$ cat config.mk
export PLATFORM = asap7
export DESIGN_NAME = uart_mem_loader
export DESIGN_NICKNAME = d
export VERILOG_FILES = /design/src/rtl/c2_pkg.sv /design/src/rtl/loader_word_assembler.sv /design/src/rtl/uart_mem_loader.sv
export SDC_FILE = /design/constraint.sdc
export NUM_CORES = 1
export LEC_CHECK = 0
export BUFFER_PORTS_ARGS = -buffer_cell BUFx4_ASAP7_75t_R
export CAP_MARGIN = 20
export CORE_MARGIN = 3
export CORE_UTILIZATION = 45
export CORNER = TC
export CTS_CLUSTER_SIZE = 25
export DETAILED_ROUTE_END_ITERATION = 7
export GPL_TIMING_DRIVEN = 0
export PLACE_DENSITY = 0.75
export SLEW_MARGIN = 20
export SYNTH_ARGS = -nofsm -noshare
export SYNTH_HDL_FRONTEND = slang
export SYNTH_SLANG_ARGS = --single-unit
$ cat constraint.sdc
# times in ps, capacitances in fF
create_clock -name clk_i -period 460 [get_ports clk_i]
set_clock_uncertainty 20 [all_clocks]
set_input_delay 69 -clock clk_i [delete_from_list [all_inputs] [get_ports clk_i]]
set_output_delay 69 -clock clk_i [all_outputs]
set_load 2 [all_outputs]
$ cat src/rtl/c2_pkg.sv
// Shared constants and types for the C2 arbiter and its UART memory loader.
// The loader checksum option is selected with the LOADER_CHECKSUM_EN macro.
package c2_pkg;

    localparam logic [7:0] CMD_LOAD_IMEM = 8'h1C;
    localparam logic [7:0] CMD_LOAD_DMEM = 8'h1D;
    localparam logic [7:0] CMD_RUN       = 8'hCE;
    localparam logic [7:0] CMD_DEBUG     = 8'hDE;

    localparam logic [7:0] LOADER_ACK = 8'hAC;
    localparam logic [7:0] LOADER_NAK = 8'hEE;

    typedef enum logic [3:0] {
        S_IDLE,
        S_LEN_LO,
        S_LEN_HI,
        S_DATA,
        S_CHECK,
        S_TX_STATUS,
        S_WAIT_TX,
        S_DONE,
        S_RELEASE
    } loader_state_t;

endpackage

$ cat src/rtl/loader_word_assembler.sv
// Packs four little-endian bytes into a 32-bit word; word_valid_o pulses the
// cycle after the fourth byte, while word_o still holds that word.
module loader_word_assembler (
    input  logic        clk_i,
    input  logic        rst_ni,
    input  logic        clear_i,
    input  logic        byte_valid_i,
    input  logic [7:0]  byte_i,
    output logic        word_valid_o,
    output logic [31:0] word_o
);

    logic [1:0]  byte_cnt_q;
    logic [31:0] word_q;
    logic        word_valid_q;

    // NOTE: state updates use non-blocking assignments so every register
    // samples the pre-edge values, independent of statement order.
    // NOTE: the datapath register is reset too, so mem_wdata_o reads 0 out of reset.
    always_ff @(posedge clk_i) begin
        if (!rst_ni) begin
            byte_cnt_q   <= 2'd0;
            word_q       <= 32'd0;
            word_valid_q <= 1'b0;
        end else begin
            word_valid_q <= 1'b0;
            if (clear_i) begin
                byte_cnt_q <= 2'd0;
            end else if (byte_valid_i) begin
                word_q       <= {byte_i, word_q[31:8]};
                byte_cnt_q   <= byte_cnt_q + 2'd1;
                word_valid_q <= (byte_cnt_q == 2'd3);
            end
        end
    end

    assign word_valid_o = word_valid_q;
    assign word_o       = word_q;

endmodule

$ cat src/rtl/uart_mem_loader.sv
// Loads a length-prefixed word stream from the host UART into IMEM or DMEM.
// Define LOADER_CHECKSUM_EN to require a trailing XOR checksum byte.
module uart_mem_loader
    import c2_pkg::*;
#(
    parameter int MEM_WORDS      = 256,
    parameter int ADDR_W         = 32,
    parameter int TIMEOUT_CYCLES = 50_000_000
) (
    input  logic              clk_i,
    input  logic              rst_ni,
    input  logic              grant_i,
    input  logic              target_i,
    input  logic [7:0]        uart_rx_data_i,
    input  logic              uart_rx_ready_i,
    input  logic              uart_tx_done_i,
    output logic [7:0]        tx_data_o,
    output logic              tx_start_o,
    output logic              imem_we_o,
    output logic              dmem_we_o,
    output logic [ADDR_W-1:0] mem_addr_o,
    output logic [31:0]       mem_wdata_o,
    output logic              done_o
);

    localparam int          IDX_W = $clog2(MEM_WORDS) + 1;
    localparam int          TO_W  = $clog2(TIMEOUT_CYCLES + 1);
    localparam logic [16:0] MAX_N = 17'(MEM_WORDS);

    loader_state_t    state_q, state_d;
    logic             grant_q;
    logic             target_q, target_d;
    logic [15:0]      count_q, count_d;
    logic [IDX_W-1:0] word_idx_q, word_idx_d;
    logic [7:0]       status_q, status_d;
    logic [TO_W-1:0]  idle_q, idle_d;
`ifdef LOADER_CHECKSUM_EN
    logic [7:0]       chk_q, chk_d;
`endif

    logic        rx_active, timeout, last_word, mem_we, tx_start, done;
    logic        asm_valid;
    logic [31:0] asm_word;
    logic [15:0] len_n;

    loader_word_assembler u_asm (
        .clk_i        (clk_i),
        .rst_ni       (rst_ni),
        .clear_i      (state_q != S_DATA),
        .byte_valid_i (uart_rx_ready_i && state_q == S_DATA),
        .byte_i       (uart_rx_data_i),
        .word_valid_o (asm_valid),
        .word_o       (asm_word)
    );

    assign len_n     = {uart_rx_data_i, count_q[7:0]};
    assign last_word = (16'(word_idx_q) + 16'd1 == count_q);
    assign rx_active = (state_q == S_LEN_LO) || (state_q == S_LEN_HI) ||
                       (state_q == S_DATA)   || (state_q == S_CHECK);
    assign timeout   = rx_active && !uart_rx_ready_i &&
                       (idle_q == TO_W'(TIMEOUT_CYCLES - 1));
    assign idle_d    = (rx_active && !uart_rx_ready_i) ? idle_q + TO_W'(1) : '0;

    // NOTE: every always_comb output gets a default first, so no path can infer a latch.
    always_comb begin
        state_d    = state_q;
        target_d   = target_q;
        count_d    = count_q;
        word_idx_d = word_idx_q;
        status_d   = status_q;
`ifdef LOADER_CHECKSUM_EN
        chk_d      = chk_q;
`endif
        mem_we     = 1'b0;
        tx_start   = 1'b0;
        done       = 1'b0;

        unique case (state_q)
            S_IDLE: if (grant_i && !grant_q) begin
                target_d   = target_i;
                count_d    = 16'd0;
                word_idx_d = '0;
`ifdef LOADER_CHECKSUM_EN
                chk_d      = 8'd0;
`endif
                state_d    = S_LEN_LO;
            end
            S_LEN_LO: if (uart_rx_ready_i) begin
                count_d[7:0] = uart_rx_data_i;
`ifdef LOADER_CHECKSUM_EN
                chk_d        = chk_q ^ uart_rx_data_i;
`endif
                state_d      = S_LEN_HI;
            end else if (timeout) begin
                status_d = LOADER_NAK;
                state_d  = S_TX_STATUS;
            end
            S_LEN_HI: if (uart_rx_ready_i) begin
                count_d  = len_n;
`ifdef LOADER_CHECKSUM_EN
                chk_d    = chk_q ^ uart_rx_data_i;
`endif
                status_d = LOADER_ACK;
                if ({1'b0, len_n} > MAX_N) begin
                    status_d = LOADER_NAK;
                    state_d  = S_TX_STATUS;
                end else if (len_n == 16'd0) begin
`ifdef LOADER_CHECKSUM_EN
                    state_d = S_CHECK;
`else
                    state_d = S_TX_STATUS;
`endif
                end else begin
                    state_d = S_DATA;
                end
            end else if (timeout) begin
                status_d = LOADER_NAK;
                state_d  = S_TX_STATUS;
            end
            S_DATA: begin
                if (asm_valid) begin
                    mem_we     = 1'b1;
                    word_idx_d = word_idx_q + IDX_W'(1);
                end
                if (asm_valid && last_word) begin
                    status_d = LOADER_ACK;
`ifdef LOADER_CHECKSUM_EN
                    // A checksum byte landing on the final write cycle is consumed here.
                    if (uart_rx_ready_i) begin
                        status_d = (uart_rx_data_i == chk_q) ? LOADER_ACK : LOADER_NAK;
                        state_d  = S_TX_STATUS;
                    end else begin
                        state_d  = S_CHECK;
                    end
`else
                    state_d  = S_TX_STATUS;
`endif
                end else if (uart_rx_ready_i) begin
`ifdef LOADER_CHECKSUM_EN
                    chk_d = chk_q ^ uart_rx_data_i;
`endif
                end else if (timeout) begin
                    status_d = LOADER_NAK;
                    state_d  = S_TX_STATUS;
                end
            end
`ifdef LOADER_CHECKSUM_EN
            S_CHECK: if (uart_rx_ready_i) begin
                status_d = (uart_rx_data_i == chk_q) ? LOADER_ACK : LOADER_NAK;
                state_d  = S_TX_STATUS;
            end else if (timeout) begin
                status_d = LOADER_NAK;
                state_d  = S_TX_STATUS;
            end
`endif
            S_TX_STATUS: begin
                tx_start = 1'b1;
                state_d  = S_WAIT_TX;
            end
            S_WAIT_TX: if (uart_tx_done_i) state_d = S_DONE;
            S_DONE: begin
                done    = 1'b1;
                state_d = S_RELEASE;
            end
            S_RELEASE: if (!grant_i) state_d = S_IDLE;
            default: state_d = S_IDLE;
        endcase

        // Losing the grant mid-transfer abandons it silently, including a write due now.
        if (!grant_i && state_q != S_IDLE && state_q != S_RELEASE) begin
            state_d  = S_IDLE;
            mem_we   = 1'b0;
            tx_start = 1'b0;
            done     = 1'b0;
        end
    end

    always_ff @(posedge clk_i) begin
        if (!rst_ni) begin
            state_q    <= S_IDLE;
            grant_q    <= 1'b0;
            target_q   <= 1'b0;
            count_q    <= 16'd0;
            word_idx_q <= '0;
            status_q   <= 8'd0;
            idle_q     <= '0;
`ifdef LOADER_CHECKSUM_EN
            chk_q      <= 8'd0;
`endif
        end else begin
            state_q    <= state_d;
            grant_q    <= grant_i;
            target_q   <= target_d;
            count_q    <= count_d;
            word_idx_q <= word_idx_d;
            status_q   <= status_d;
            idle_q     <= idle_d;
`ifdef LOADER_CHECKSUM_EN
            chk_q      <= chk_d;
`endif
        end
    end

    assign imem_we_o   = mem_we && !target_q;
    assign dmem_we_o   = mem_we && target_q;
    assign mem_addr_o  = ADDR_W'({word_idx_q, 2'b00});
    assign mem_wdata_o = asm_word;
    assign tx_start_o  = tx_start;
    assign done_o      = done;
    assign tx_data_o   = (state_q == S_TX_STATUS || state_q == S_WAIT_TX) ? status_q : 8'd0;

endmodule

* Word level (Yosys, flattened, before mapping)
Index checks and enable logic that the tools add are counted.
** Word-level totals
- Bits of input ports :: 14
- Output and inout bits :: 76
- Bits in registers :: 100
** Operators by class
- Multiplexer cells :: 33
- Bitwise operators :: 4
- Magnitude comparators :: 1
- $add $sub $neg :: 4
- Reduce and logical (&&, ||, !) cells :: 34
- Eq/ne operators :: 20
** Operator list (number)
- two-way mux 8 bit :: 6
- case mux 8 bit (3 select lines) :: 2
- two-way mux 16 bit :: 2
- two-way mux 4 bit :: 8
- case mux 4 bit (8 select lines) :: 1
- adder 26 x 1 -> 26 bit, second input constant :: 1
- equality test 26 bit, second input constant :: 1
- two-way mux 9 bit :: 2
- case mux 9 bit (2 select lines) :: 1
- equality test 10 x 16 -> 1 bit :: 1
- equality test 4 x 3 -> 1 bit, second input constant :: 4
- greater-than comparator 16 x 9 -> 1 bit, second input constant :: 1
- zero test 16 bit :: 1
- case mux 8 bit (2 select lines) :: 1
- adder 9 x 1 -> 10 bit, second input constant :: 1
- inequality test 2 bit, second input constant :: 5
- adder 9 x 1 -> 9 bit, second input constant :: 1
- logical AND 1 bit :: 9
- equality test 4 x 2 -> 1 bit, second input constant :: 2
- AND reduction 4 bit :: 2
- two-way mux 1 bit :: 7
- two-way mux 7 bit :: 1
- two-way mux 3 bit :: 2
- AND reduction 2 bit :: 3
- 18 further kinds :: 31

* Longest topological paths before layout
Gate-level depths: netlist of run 1.
- Word-level depth :: 10
- Depth in mapped cells :: 9
- Gate-level depth less buffers :: 7

* Cells and area by module
Synthesis of run 1 repeated with hierarchy kept, for this count alone.
** Second synthesis, totals
- Cells, all modules :: 636
- Area total of the unflattened synthesis :: 78.338 um^2
** By module, submodules not included
- uart_mem_loader :: area an instance 57.504 um^2, cells an instance 481, times used 1, seq. area each 18.954 um^2
- loader_word_assembler :: area an instance 20.835 um^2, cells an instance 155, times used 1, seq. area each 10.206 um^2

* Worst setup path before layout of run 1
OpenSTA, ideal clock, no wires.
- Kind :: reg2reg
- Start point :: reg idle_q[0]
- End point :: reg idle_q[25]
- Path slack :: 74.9 ps
- Arrival time :: 350.2 ps
- Cell stages (with the launch flop) :: 8
- Buffers on the path :: 0
- Library setup time :: 15.0 ps
- Required time :: 425.0 ps
- Cell sequence :: DFFHQNx1 -> OR5x1 -> OR4x1 -> OR4x1 -> OR3x1 -> OR2x2 -> XOR2x2 -> AND2x4
** On the way
- Word-level cells in the longest chain between the ends :: 1
** Ends and longest elaborated chain
- from (decl) :: line uart_mem_loader.sv:36 : logic [TO_W-1:0] idle_q, idle_d;
- from (signal assigned) :: line uart_mem_loader.sv:197 : idle_q <= idle_d;
- adder 26 x 1 -> 26 bit :: line uart_mem_loader.sv:62 : assign idle_d = (rx_active && !uart_rx_ready_i) ? idle_q + TO_W'(1) : '0;
Every way passes these cells.
A chain may end at the register's enable or synchronous reset.

* Worst setup path in the final report of run 1
- Start point :: reg state_q[0]
- End point :: out dmem_we_o
** On the way
- Word-level cells in the longest chain between the ends :: 5
- Elaborated cells between the ends (all ways) :: 8
** Ends and longest elaborated chain
- from (decl) :: line uart_mem_loader.sv:30 : loader_state_t state_q, state_d;
- from (signal assigned) :: line uart_mem_loader.sv:191 : state_q <= state_d;
- nonzero test 4 bit :: line uart_mem_loader.sv:170 : if (!grant_i && state_q != S_IDLE && state_q != S_RELEASE) begin
- logical AND 1 bit (2 in a row) :: line uart_mem_loader.sv:170
- two-way mux 1 bit (*) :: line uart_mem_loader.sv:170
- logical AND 1 bit (*) :: line uart_mem_loader.sv:205 : assign dmem_we_o = mem_we && target_q;
- to (decl) :: line uart_mem_loader.sv:20 : output logic dmem_we_o,
Mark *: on every way between the ends. The rest lies on a longest branch, timed or not.

==> metrics.cfg, run 1 <==
[outcome]
outcome=finished clean

[synth]
seq_area_frac_synth=0.403
synth_seq_cells=100
synth_area_sq_um=72.4
syn_area_per_cell_sq_um=0.124
synthFlopType=DFFHQNx1
async_flop_share=0
netlist_instances=582
synth_cell_types=31
yosysWarnings=1

[cells_and_area]
syn2layout_area_growth_pct=17.4
layout_commonest_cell=DFFHQNx1
finish.instance_area_sq_um=85.0
fin_nets=693
antenna_cells=0
final_cell_mix=100 x DFFHQNx1, 73 x BUFx4, 67 x INVx1
drive_above_1_share=0.377
fillers=823

[sta]
setup_violations=0
fmax_mhz=2330
setup_tns_ps=0
timing.slew.headroom=0.613
drv_slew=0
rsz0062_at_grt=false
tightest_slew_ps=124
min_period_ps=430
fin_crit_sh=0.935
hold_viol=0

[global_route]
grt_use_total=0.0571
grt_first_pass_wirelength_microns=2560
grt_start_max_net_pins=18
grt_overflow=0
grt_pass1_vias=5015

[flow_run]
drv_cap=0

[placed_design]
hpwl_microns=1310
io_buffers=64
dpl_cell_area_sq_um=82.5
place_congestion=0.562

[cts]
ctsHtreeMaxLevel=3
postCtsHoldBufs=0
cts_buffers=9
clk_latency_ps=68
cts-root-buf=BUFx4
cts.sinks=100
cts_tree=built
ctsResizeCount=0
cts_buffer_depth=2
post-cts-setup-buffers=0
clk_pin_slew_ps=31

[power]
swShare=0.322
power.share.combinational=0.325
seqPwrFrac=0.414
vdd_drop_max_uv=2370
pwr-share-clk=0.261
switchingPower_uw=233
p_leak_uw=0.0883
p_int_uw=491
power_uw=724
p_per_area_nw_per_um2=8510

[worst_setup_path]
critPathArrivalTime_ps=341
critPathKind=flop to output pin
critPathMaxFanout=10
endpoint_kind=output pin
required_ps=371
cp-start-kind=flop
ff2ff_path_depth=7

[worst_hold_path]
holdPathStages=2
hold_class=input port to flop

[floorplan]
num_rows=46
die-area_sq_um=349
die_x_microns=18.7
fp.dieH_microns=18.7
coreArea_sq_um=157
io_pins=90
initial_utilization=0.461

[detailed_routing]
first_iter_violations=140
route.m4.wl_microns=212
wirelength_microns=1640
post_drt_wl_per_cell_microns=2.11
final_antenna_net_count=0
route.detailed.drc=0
wl_m2_microns=594
dr_wl_m3_microns=776
vias=5198
via_per_inst=6.70
drt_pass1_iterations=4

[metrics by stage]
step | worst slack, ps | hold slack (ps) | cells | utilization
after global placement | 60.6 | 35.8 | 760 | 0.526
after global routing | 16.8 | 7.84 | 776 | 0.542
final | 30.0 | 13.4 | 776 | 0.542
after CTS | 32.7 | 10.7 | 776 | 0.542
after detailed placement | 55.3 | 36.8 | 760 | 0.526
after floorplan | 74.9 | 34.3 | 604 | -
[path summary, 6_finish.rpt]
kind,slack (ps),endpoint,startpoint
min reg2reg,36,status_q[4]$_SDFFE_PN0P_,status_q[4]$_SDFFE_PN0P_
min,13,grant_q$_SDFF_PN0_,grant_i
max,30,dmem_we_o,state_q[0]$_SDFFE_PP0P_
max reg2reg,52,idle_q[25]$_SDFF_PN0_,idle_q[0]$_SDFF_PN0_
[cells in the mapped netlist (2+ instances only)]
cell type / count / area share
XOR2x2: 7 / 0.016
OR3x1: 24 / 0.029
OA211x2: 39 / 0.063
AND5x1: 5 / 0.0081
AO21x1: 45 / 0.054
AND3x1: 49 / 0.059
OR2x2: 12 / 0.015
AND2x2: 15 / 0.018
OAI21x1: 8 / 0.013
INVx1: 67 / 0.040
AND4x1: 8 / 0.011
NOR2x1: 35 / 0.042
OA21x2: 31 / 0.044
OR4x1: 13 / 0.018
OR5x1: 4 / 0.0064
BUFx2: 56 / 0.056
NAND2x1: 33 / 0.040
XNOR2x2: 13 / 0.029
NOR3x1: 2 / 0.0044
DFFHQNx1: 100 / 0.40
AOI21x1: 6 / 0.0097
[cells by family after synthesis]
| kind of cell | share of synthesized area |
|---|---|
| simple gates | 0.261 |
| flops | 0.403 |
| compound gates | 0.190 |
| buf+inv | 0.0981 |
| other cells | 0.000604 |
| xor+xnor | 0.0467 |
[flip-flops by register name, summed over array words and instances, names as in the netlist]
| signal | flops |
|---|---|
| count_q | 16 |
| grant_q | 1 |
| idle_q | 26 |
| state_q | 4 |
| status_q | 8 |
| target_q | 1 |
| u_asm.byte_cnt_q | 2 |
| u_asm.word_o | 32 |
| u_asm.word_valid_o | 1 |
| word_idx_q | 9 |
[per-layer routing]
layer / vias to the layer above / GRT usage / share of wire
M1: 2117 / - / -
M2: 2754 / 0.115 / 0.36
M3: 272 / 0.112 / 0.47
M4: 55 / 0.0366 / 0.13
M5: 0 / 0.0158 / 0.032
M6: 0 / 0 / 0
M7: - / 0 / 0
[power groups by stage]
stage	Combinational [uW]	Sequential [uW]	Clock (uW)
global placement	231	311	0
global route	248	301	198
finish	235	300	189
CTS	234	300	191
detailed placement	234	312	0
floorplan	197	310	0
[critical path, stage by stage, from the launching register on]
cell	delay, ps
DFFHQNx1	52
BUFx2	33
INVx1	40
AND4x1	43
AND2x2	41
OA211x2	36
BUFx4	26
[layout make-up]
cell class | instances | area [sq um] | area share
Buffer | 57 | 4.17 | 0.0491
Clock buffer | 13 | 2.11 | 0.0249
Clock inverter | 3 | 0.335 | 0.00395
Inverter | 67 | 2.93 | 0.0345
Multi-Input combinational cell | 357 | 36.1 | 0.424
Sequential cell | 100 | 29.2 | 0.343
Tap cell | 92 | 2.68 | 0.0316
Tie cell | 23 | 1.01 | 0.0118
Timing Repair Buffer | 64 | 6.53 | 0.0769
(Power assumes the default switching activity.)
==> inputs of run 2 (changes only) <==
--- a/config.mk
+++ b/config.mk
@@ -10,6 +10,7 @@
 export CORE_MARGIN = 3
 export CORE_UTILIZATION = 45
 export CORNER = TC
+export CTS_BUF_LIST = BUFx4_ASAP7_75t_R BUFx8_ASAP7_75t_R BUFx16f_ASAP7_75t_R
 export CTS_CLUSTER_SIZE = 25
 export DETAILED_ROUTE_END_ITERATION = 7
 export GPL_TIMING_DRIVEN = 0
==> run 2 against run 1 <==
Net effect: cell count stayed put; wire length decreased by 0.37%; largest power group unchanged; critical endpoint unchanged; final area decreased by 0.38%; largest cell class unchanged; maximum frequency rose by 0.24%; combinational power barely moved; power is 2.7% lower; sequential share of layout area up 0.13 points; die area stayed put; clock-buffer cell count decreased by 1; first-iteration DRC count fell by 9.3%; clock power down 11%; sequential cell count unchanged.
==> metrics.cfg, run 2 (same netlist as run 1, synthesis figures left out) <==
[outcome]
outcome=finished clean  ; unchanged

[floorplan]
die_x_microns=18.7  ; unchanged
initial_utilization=0.461  ; unchanged
coreArea_sq_um=157  ; unchanged
io_pins=90  ; unchanged
die-area_sq_um=349  ; unchanged
num_rows=46  ; unchanged
fp.dieH_microns=18.7  ; unchanged

[power]
vdd_drop_max_uv=2170  ; was 2370 uV
p_leak_uw=0.0878  ; was 0.0883 uW
p_per_area_nw_per_um2=8310  ; was 8510 nW/um^2

[global_route]
grt_use_total=0.0572  ; was 0.0571
grt_overflow=0  ; unchanged
grt_first_pass_wirelength_microns=2560  ; about the same
grt_pass1_vias=5013  ; was 5015
grt_start_max_net_pins=18  ; unchanged

[cells_and_area]
fin_nets=693  ; unchanged
fillers=834  ; was 823
drive_above_1_share=0.377  ; unchanged
syn2layout_area_growth_pct=17.0  ; was 17.4%
final_cell_mix=100 x DFFHQNx1, 73 x BUFx4, 67 x INVx1  ; unchanged
antenna_cells=0  ; unchanged
largest_reg_flops=32  ; unchanged
layout_commonest_cell=DFFHQNx1  ; unchanged

[detailed_routing]
drt_pass1_iterations=4  ; unchanged
wirelength_microns=1630  ; was 1640 microns
via_per_inst=6.69  ; was 6.70
vias=5190  ; was 5198
final_antenna_net_count=0  ; unchanged
post_drt_wl_per_cell_microns=2.10  ; was 2.11 microns
first_iter_violations=127  ; was 140
route.detailed.drc=0  ; unchanged

[worst_setup_path]
slowest_delay_ps=52  ; about the same
critPathArrivalTime_ps=340  ; was 341 ps
path_cells=BUFx2 -> INVx1 -> AND4x1 -> AND2x2 -> OA211x2 -> BUFx4  ; unchanged
cp-start-kind=flop  ; unchanged
required_ps=371  ; about the same
critPathKind=flop to output pin  ; unchanged
rr_startpoint=idle_q[0]$_SDFF_PN0_  ; unchanged
critPathMaxFanout=10  ; unchanged
crit_start=state_q[0]$_SDFFE_PP0P_  ; unchanged
cpMaxStageDelayCell=DFFHQNx1  ; unchanged
endpoint_kind=output pin  ; unchanged

[sta]
fmax_mhz=2330  ; about the same
drv_slew=0  ; unchanged
min_period_ps=429  ; was 430 ps
timing.slew.headroom=0.612  ; was 0.613
holdWs_ps=14.2  ; was 13.4 ps
hold_viol=0  ; unchanged
fin_crit_sh=0.933  ; was 0.935
tightest_slew_ps=124  ; about the same
setup_tns_ps=0  ; unchanged
setup_violations=0  ; unchanged
rsz0062_at_grt=false  ; unchanged

[cts]
cts-root-buf=BUFx4  ; unchanged
cts_buffer_depth=2  ; unchanged
clk_latency_ps=67  ; was 68 ps
postCtsHoldBufs=0  ; unchanged
cts.sinks=100  ; unchanged
cts_buffers=9  ; unchanged
clk_pin_slew_ps=31  ; about the same
ctsHtreeMaxLevel=3  ; unchanged
ctsResizeCount=0  ; unchanged
cts_tree=built  ; unchanged
post-cts-setup-buffers=0  ; unchanged

[worst_hold_path]
hold_class=input port to flop  ; unchanged
min_from=grant_i  ; unchanged

[flow_run]
drv_cap=0  ; unchanged

[placed_design]
hpwl_microns=1310  ; unchanged
place_congestion=0.562  ; unchanged
io_buffers=64  ; unchanged

-- run 2: through the flow --
step | total power [uW] | util | cells | worst slack, ps | instance area, sq um
after floorplan | 507 | - | 604 | 74.9 | 73.3
after global placement | 542 | 0.526 | 760 | 60.6 | 82.5
after detailed placement | 545 | 0.526 | 760 | 55.3 | 82.5
after CTS | 706 | 0.539 | 776 | 32.6 | 84.7
after global routing | 727 | 0.539 | 776 | 16.8 | 84.7
final | 704 | 0.539 | 776 | 31.0 | 84.7
-- run 2: final timing paths --
kind                                            endpoint  slack, ps  cells after the start
worst max-delay path                           dmem_we_o         31                      6
worst min-delay path                  grant_q$_SDFF_PN0_         14                      2
worst max register to register     idle_q[25]$_SDFF_PN0_         52                      7
worst min register to register  status_q[4]$_SDFFE_PN0P_         36                      1
-- run 2: critical path: cells and delay by family, from the launching register on --
| kind | cells | cell delay, ps |
|---|---|---|
| compound gates | 1 | 36 |
| buf+inv | 3 | 98 |
| flops | 1 | 52 |
| simple gates | 2 | 83 |
-- run 2: final cells by class --
class                   count  area (sq um)  share of cell area
plain buffers              57          4.17              0.0493
clock buffers              12          1.74              0.0205
clock inverters             4         0.394             0.00465
inverters                  67          2.93              0.0346
multi-input cells         357          36.1               0.426
flip-flops and latches    100          29.2               0.344
well taps                  92          2.68              0.0317
tie cells                  23          1.01              0.0119
repair buffers             64          6.53              0.0771
-- run 2: power by group --
part | internal, uW | total [uW] | switching, uW
logic | 106 | 235 | 130
clock network | 77.1 | 169 | 92.0
registers | 289 | 300 | 10.6
total | 472 | 704 | 232
-- run 2: layer usage --
layer	track usage	part of all wire	up-vias	wire length, microns
M6	0	0	0	0
M7	0	0	-	0
M4	0.0366	0.13	55	214
M3	0.112	0.47	259	773
M5	0.0162	0.032	0	52
M1	-	-	2117	-
M2	0.115	0.36	2759	590
==> inputs of run 3 (changes only) <==
--- a/config.mk
+++ b/config.mk
@@ -8,13 +8,14 @@
 export BUFFER_PORTS_ARGS = -buffer_cell BUFx4_ASAP7_75t_R
 export CAP_MARGIN = 20
 export CORE_MARGIN = 3
-export CORE_UTILIZATION = 45
+export CORE_UTILIZATION = 40
 export CORNER = TC
 export CTS_BUF_LIST = BUFx4_ASAP7_75t_R BUFx8_ASAP7_75t_R BUFx16f_ASAP7_75t_R
 export CTS_CLUSTER_SIZE = 25
 export DETAILED_ROUTE_END_ITERATION = 7
 export GPL_TIMING_DRIVEN = 0
-export PLACE_DENSITY = 0.75
+export PLACE_DENSITY = 0.69
+export REMOVE_ABC_BUFFERS = 1
 export SLEW_MARGIN = 20
 export SYNTH_ARGS = -nofsm -noshare
 export SYNTH_HDL_FRONTEND = slang
==> run 3 against run 2 <==
Net effect: clock-buffer cell count decreased by 1; wire length shrank 4.5%; global-route usage decreased by 0.79 points; critical endpoint is now imem_we_o; sequential share of layout area rose by 1.2 points.
==> metrics.cfg, run 3 (same netlist as run 1, synthesis figures left out) <==
[cts]
clk_pin_slew_ps=32  ; was 31 ps
clk_latency_ps=69  ; was 67 ps
postCtsHoldBufs=0  ; unchanged
cts_buffers=9  ; unchanged
post-cts-setup-buffers=0  ; unchanged
ctsHtreeMaxLevel=3  ; unchanged
cts_tree=built  ; unchanged
cts-root-buf=BUFx4  ; unchanged
cts_buffer_depth=2  ; unchanged
cts.sinks=100  ; unchanged

[placed_design]
place_congestion=0.542  ; was 0.562
dpl_cell_area_sq_um=79.0  ; was 82.5 sq um
dp.cells=711  ; was 760
io_buffers=66  ; was 64
hpwl_microns=1160  ; was 1310 microns

[cells_and_area]
layout_commonest_cell=DFFHQNx1  ; unchanged
fin_nets=640  ; was 693
finish.instance_area_sq_um=81.9  ; was 84.7 sq um
antenna_cells=0  ; unchanged
final_cell_mix=99 x DFFHQNx1, 75 x BUFx4, 65 x INVx1  ; was 100 x DFFHQNx1, 73 x BUFx4, 67 x INVx1
largest_reg_flops=32  ; unchanged
syn2layout_area_growth_pct=13.2  ; was 17.0%
fillers=841  ; was 834
drive_above_1_share=0.333  ; was 0.377
layoutNonFillerInstCount=727  ; was 776

[detailed_routing]
first_iter_violations=183  ; was 127
via_per_inst=7.06  ; was 6.69
post_drt_wl_per_cell_microns=2.14  ; was 2.10 microns
route.detailed.drc=0  ; unchanged
route.m4.wl_microns=193  ; was 214 microns
wl_m2_microns=581  ; was 590 microns
final_antenna_net_count=0  ; unchanged
dr_wl_m3_microns=733  ; was 773 microns
vias=5136  ; was 5190
wirelength_microns=1560  ; was 1630 microns
drt_pass1_iterations=2  ; was 4

[worst_setup_path]
cpMaxStageDelayCell=DFFHQNx1  ; unchanged
critPathKind=flop to output pin  ; unchanged
path_cells=INVx2 -> AND4x2 -> AND2x2 -> OA211x2 -> BUFx4  ; was BUFx2 -> INVx1 -> AND4x1 -> AND2x2 -> OA211x2 -> BUFx4
required_ps=371  ; about the same
slowest_delay_ps=85  ; was 52 ps
cp-start-kind=flop  ; unchanged
critPathArrivalTime_ps=356  ; was 340 ps
critPathMaxFanout=10  ; unchanged
endpoint_kind=output pin  ; unchanged

[worst_hold_path]
hold_class=input port to flop  ; unchanged

[floorplan]
io_pins=90  ; unchanged
initial_utilization=0.417  ; was 0.461
coreArea_sq_um=174  ; was 157 sq um
fp.dieH_microns=19.4  ; was 18.7 microns
num_rows=48  ; was 46
die-area_sq_um=378  ; was 349 sq um
die_x_microns=19.4  ; was 18.7 microns

[power]
p_leak_uw=0.0826  ; was 0.0878 uW
vdd_drop_max_uv=2600  ; was 2170 uV
seqPwrFrac=0.445  ; was 0.426
swShare=0.343  ; was 0.330
power.share.combinational=0.303  ; was 0.334
p_per_area_nw_per_um2=8480  ; was 8310 nW/um^2
p_int_uw=457  ; was 472 uW
switchingPower_uw=238  ; was 232 uW
pwr-share-clk=0.252  ; was 0.240

[global_route]
grt_overflow=0  ; unchanged
grt_pass1_vias=4792  ; was 5013
grt_first_pass_wirelength_microns=2460  ; was 2560 microns
grt_use_total=0.0492  ; was 0.0572
grt_start_max_net_pins=65  ; was 18

[sta]
setup_tns_ps=0  ; unchanged
tightest_slew_ps=184  ; was 124 ps
drv_slew=0  ; unchanged
holdWs_ps=13.5  ; was 14.2 ps
setup_violations=0  ; unchanged
min_period_ps=445  ; was 429 ps
timing.slew.headroom=0.425  ; was 0.612
rsz0062_at_grt=false  ; unchanged
fmax_mhz=2250  ; was 2330 MHz
hold_viol=0  ; unchanged
fin_crit_sh=0.967  ; was 0.933

[flow_run]
drv_cap=0  ; unchanged

[outcome]
outcome=finished clean  ; unchanged

==> run 3: changes by cell type in the layout (fill, tap and decap cells not counted), moves of 2 or more <==
cell / delta
INVx1: -2
BUFx2: -56
BUFx4: +2
BUFx6f: +2
CKINVDCx6p67: +2
==> run 3: metal layers <==
| metal | share of wire | vias up | track usage |
|---|---|---|---|
| M1 | - | 2012 | - |
| M2 | 0.37 | 2805 | 0.0988 |
| M3 | 0.47 | 254 | 0.0965 |
| M4 | 0.12 | 65 | 0.0305 |
| M5 | 0.031 | 0 | 0.0142 |
| M6 | 0 | 0 | 0 |
| M7 | 0 | - | 0 |
==> run 3: per-stage QoR <==
| stage | util | setup slack, ps | total power (uW) |
|---|---|---|---|
| final | 0.472 | 15.3 | 695 |
| after floorplan | - | -31.4 | 486 |
| after global routing | 0.472 | 0.591 | 718 |
| after detailed placement | 0.455 | -24.1 | 529 |
| after global placement | 0.453 | -117 | 524 |
| after CTS | 0.472 | 10.8 | 696 |
==> run 3: area by class of cell <==
cell class	instances	area (sq um)	area share
clock inverters	5	1.24	0.0151
repair buffers	68	7.03	0.0858
multi-input cells	357	36.1	0.441
well taps	96	2.80	0.0342
inverters	67	2.96	0.0361
tie cells	23	1.01	0.0123
flip-flops and latches	100	29.2	0.356
clock buffers	11	1.56	0.0190
==> run 3: worst paths after layout <==
check                                 from                        to  slack, ps  cells past startpoint
hold reg to reg   status_q[0]$_SDFFE_PN0P_  status_q[0]$_SDFFE_PN0P_         35                      1
setup / recovery   state_q[0]$_SDFFE_PP0P_                 imem_we_o         15                      5
setup reg to reg   state_q[0]$_SDFFE_PP0P_   state_q[1]$_SDFFE_PP0P_         40                      8
hold / removal                     grant_i        grant_q$_SDFF_PN0_         14                      2
==> run 3: repair_timing <==
action | 4_1_cts | 5_1_grt
setup endpoints to repair | 6 | 2
gates resized for setup | 4 | 1
pin swaps | 0 | 0
==> run 3: critical path, delay by kind of cell, from the launching register on <==
family,cells,cell delay [ps]
AOI/OAI and AO/OA,1,36
buffers and inverters,2,63
DFF,1,85
and+or+nand+nor,2,102
==> run 3: power by group through the flow <==
stage | Combinational (uW) | Sequential (uW) | Clock (uW)
final | 210 | 309 | 175
after global routing | 221 | 311 | 186
after CTS | 210 | 309 | 178
after detailed placement | 209 | 320 | 0
after global placement | 204 | 320 | 0
after floorplan | 169 | 318 | 0
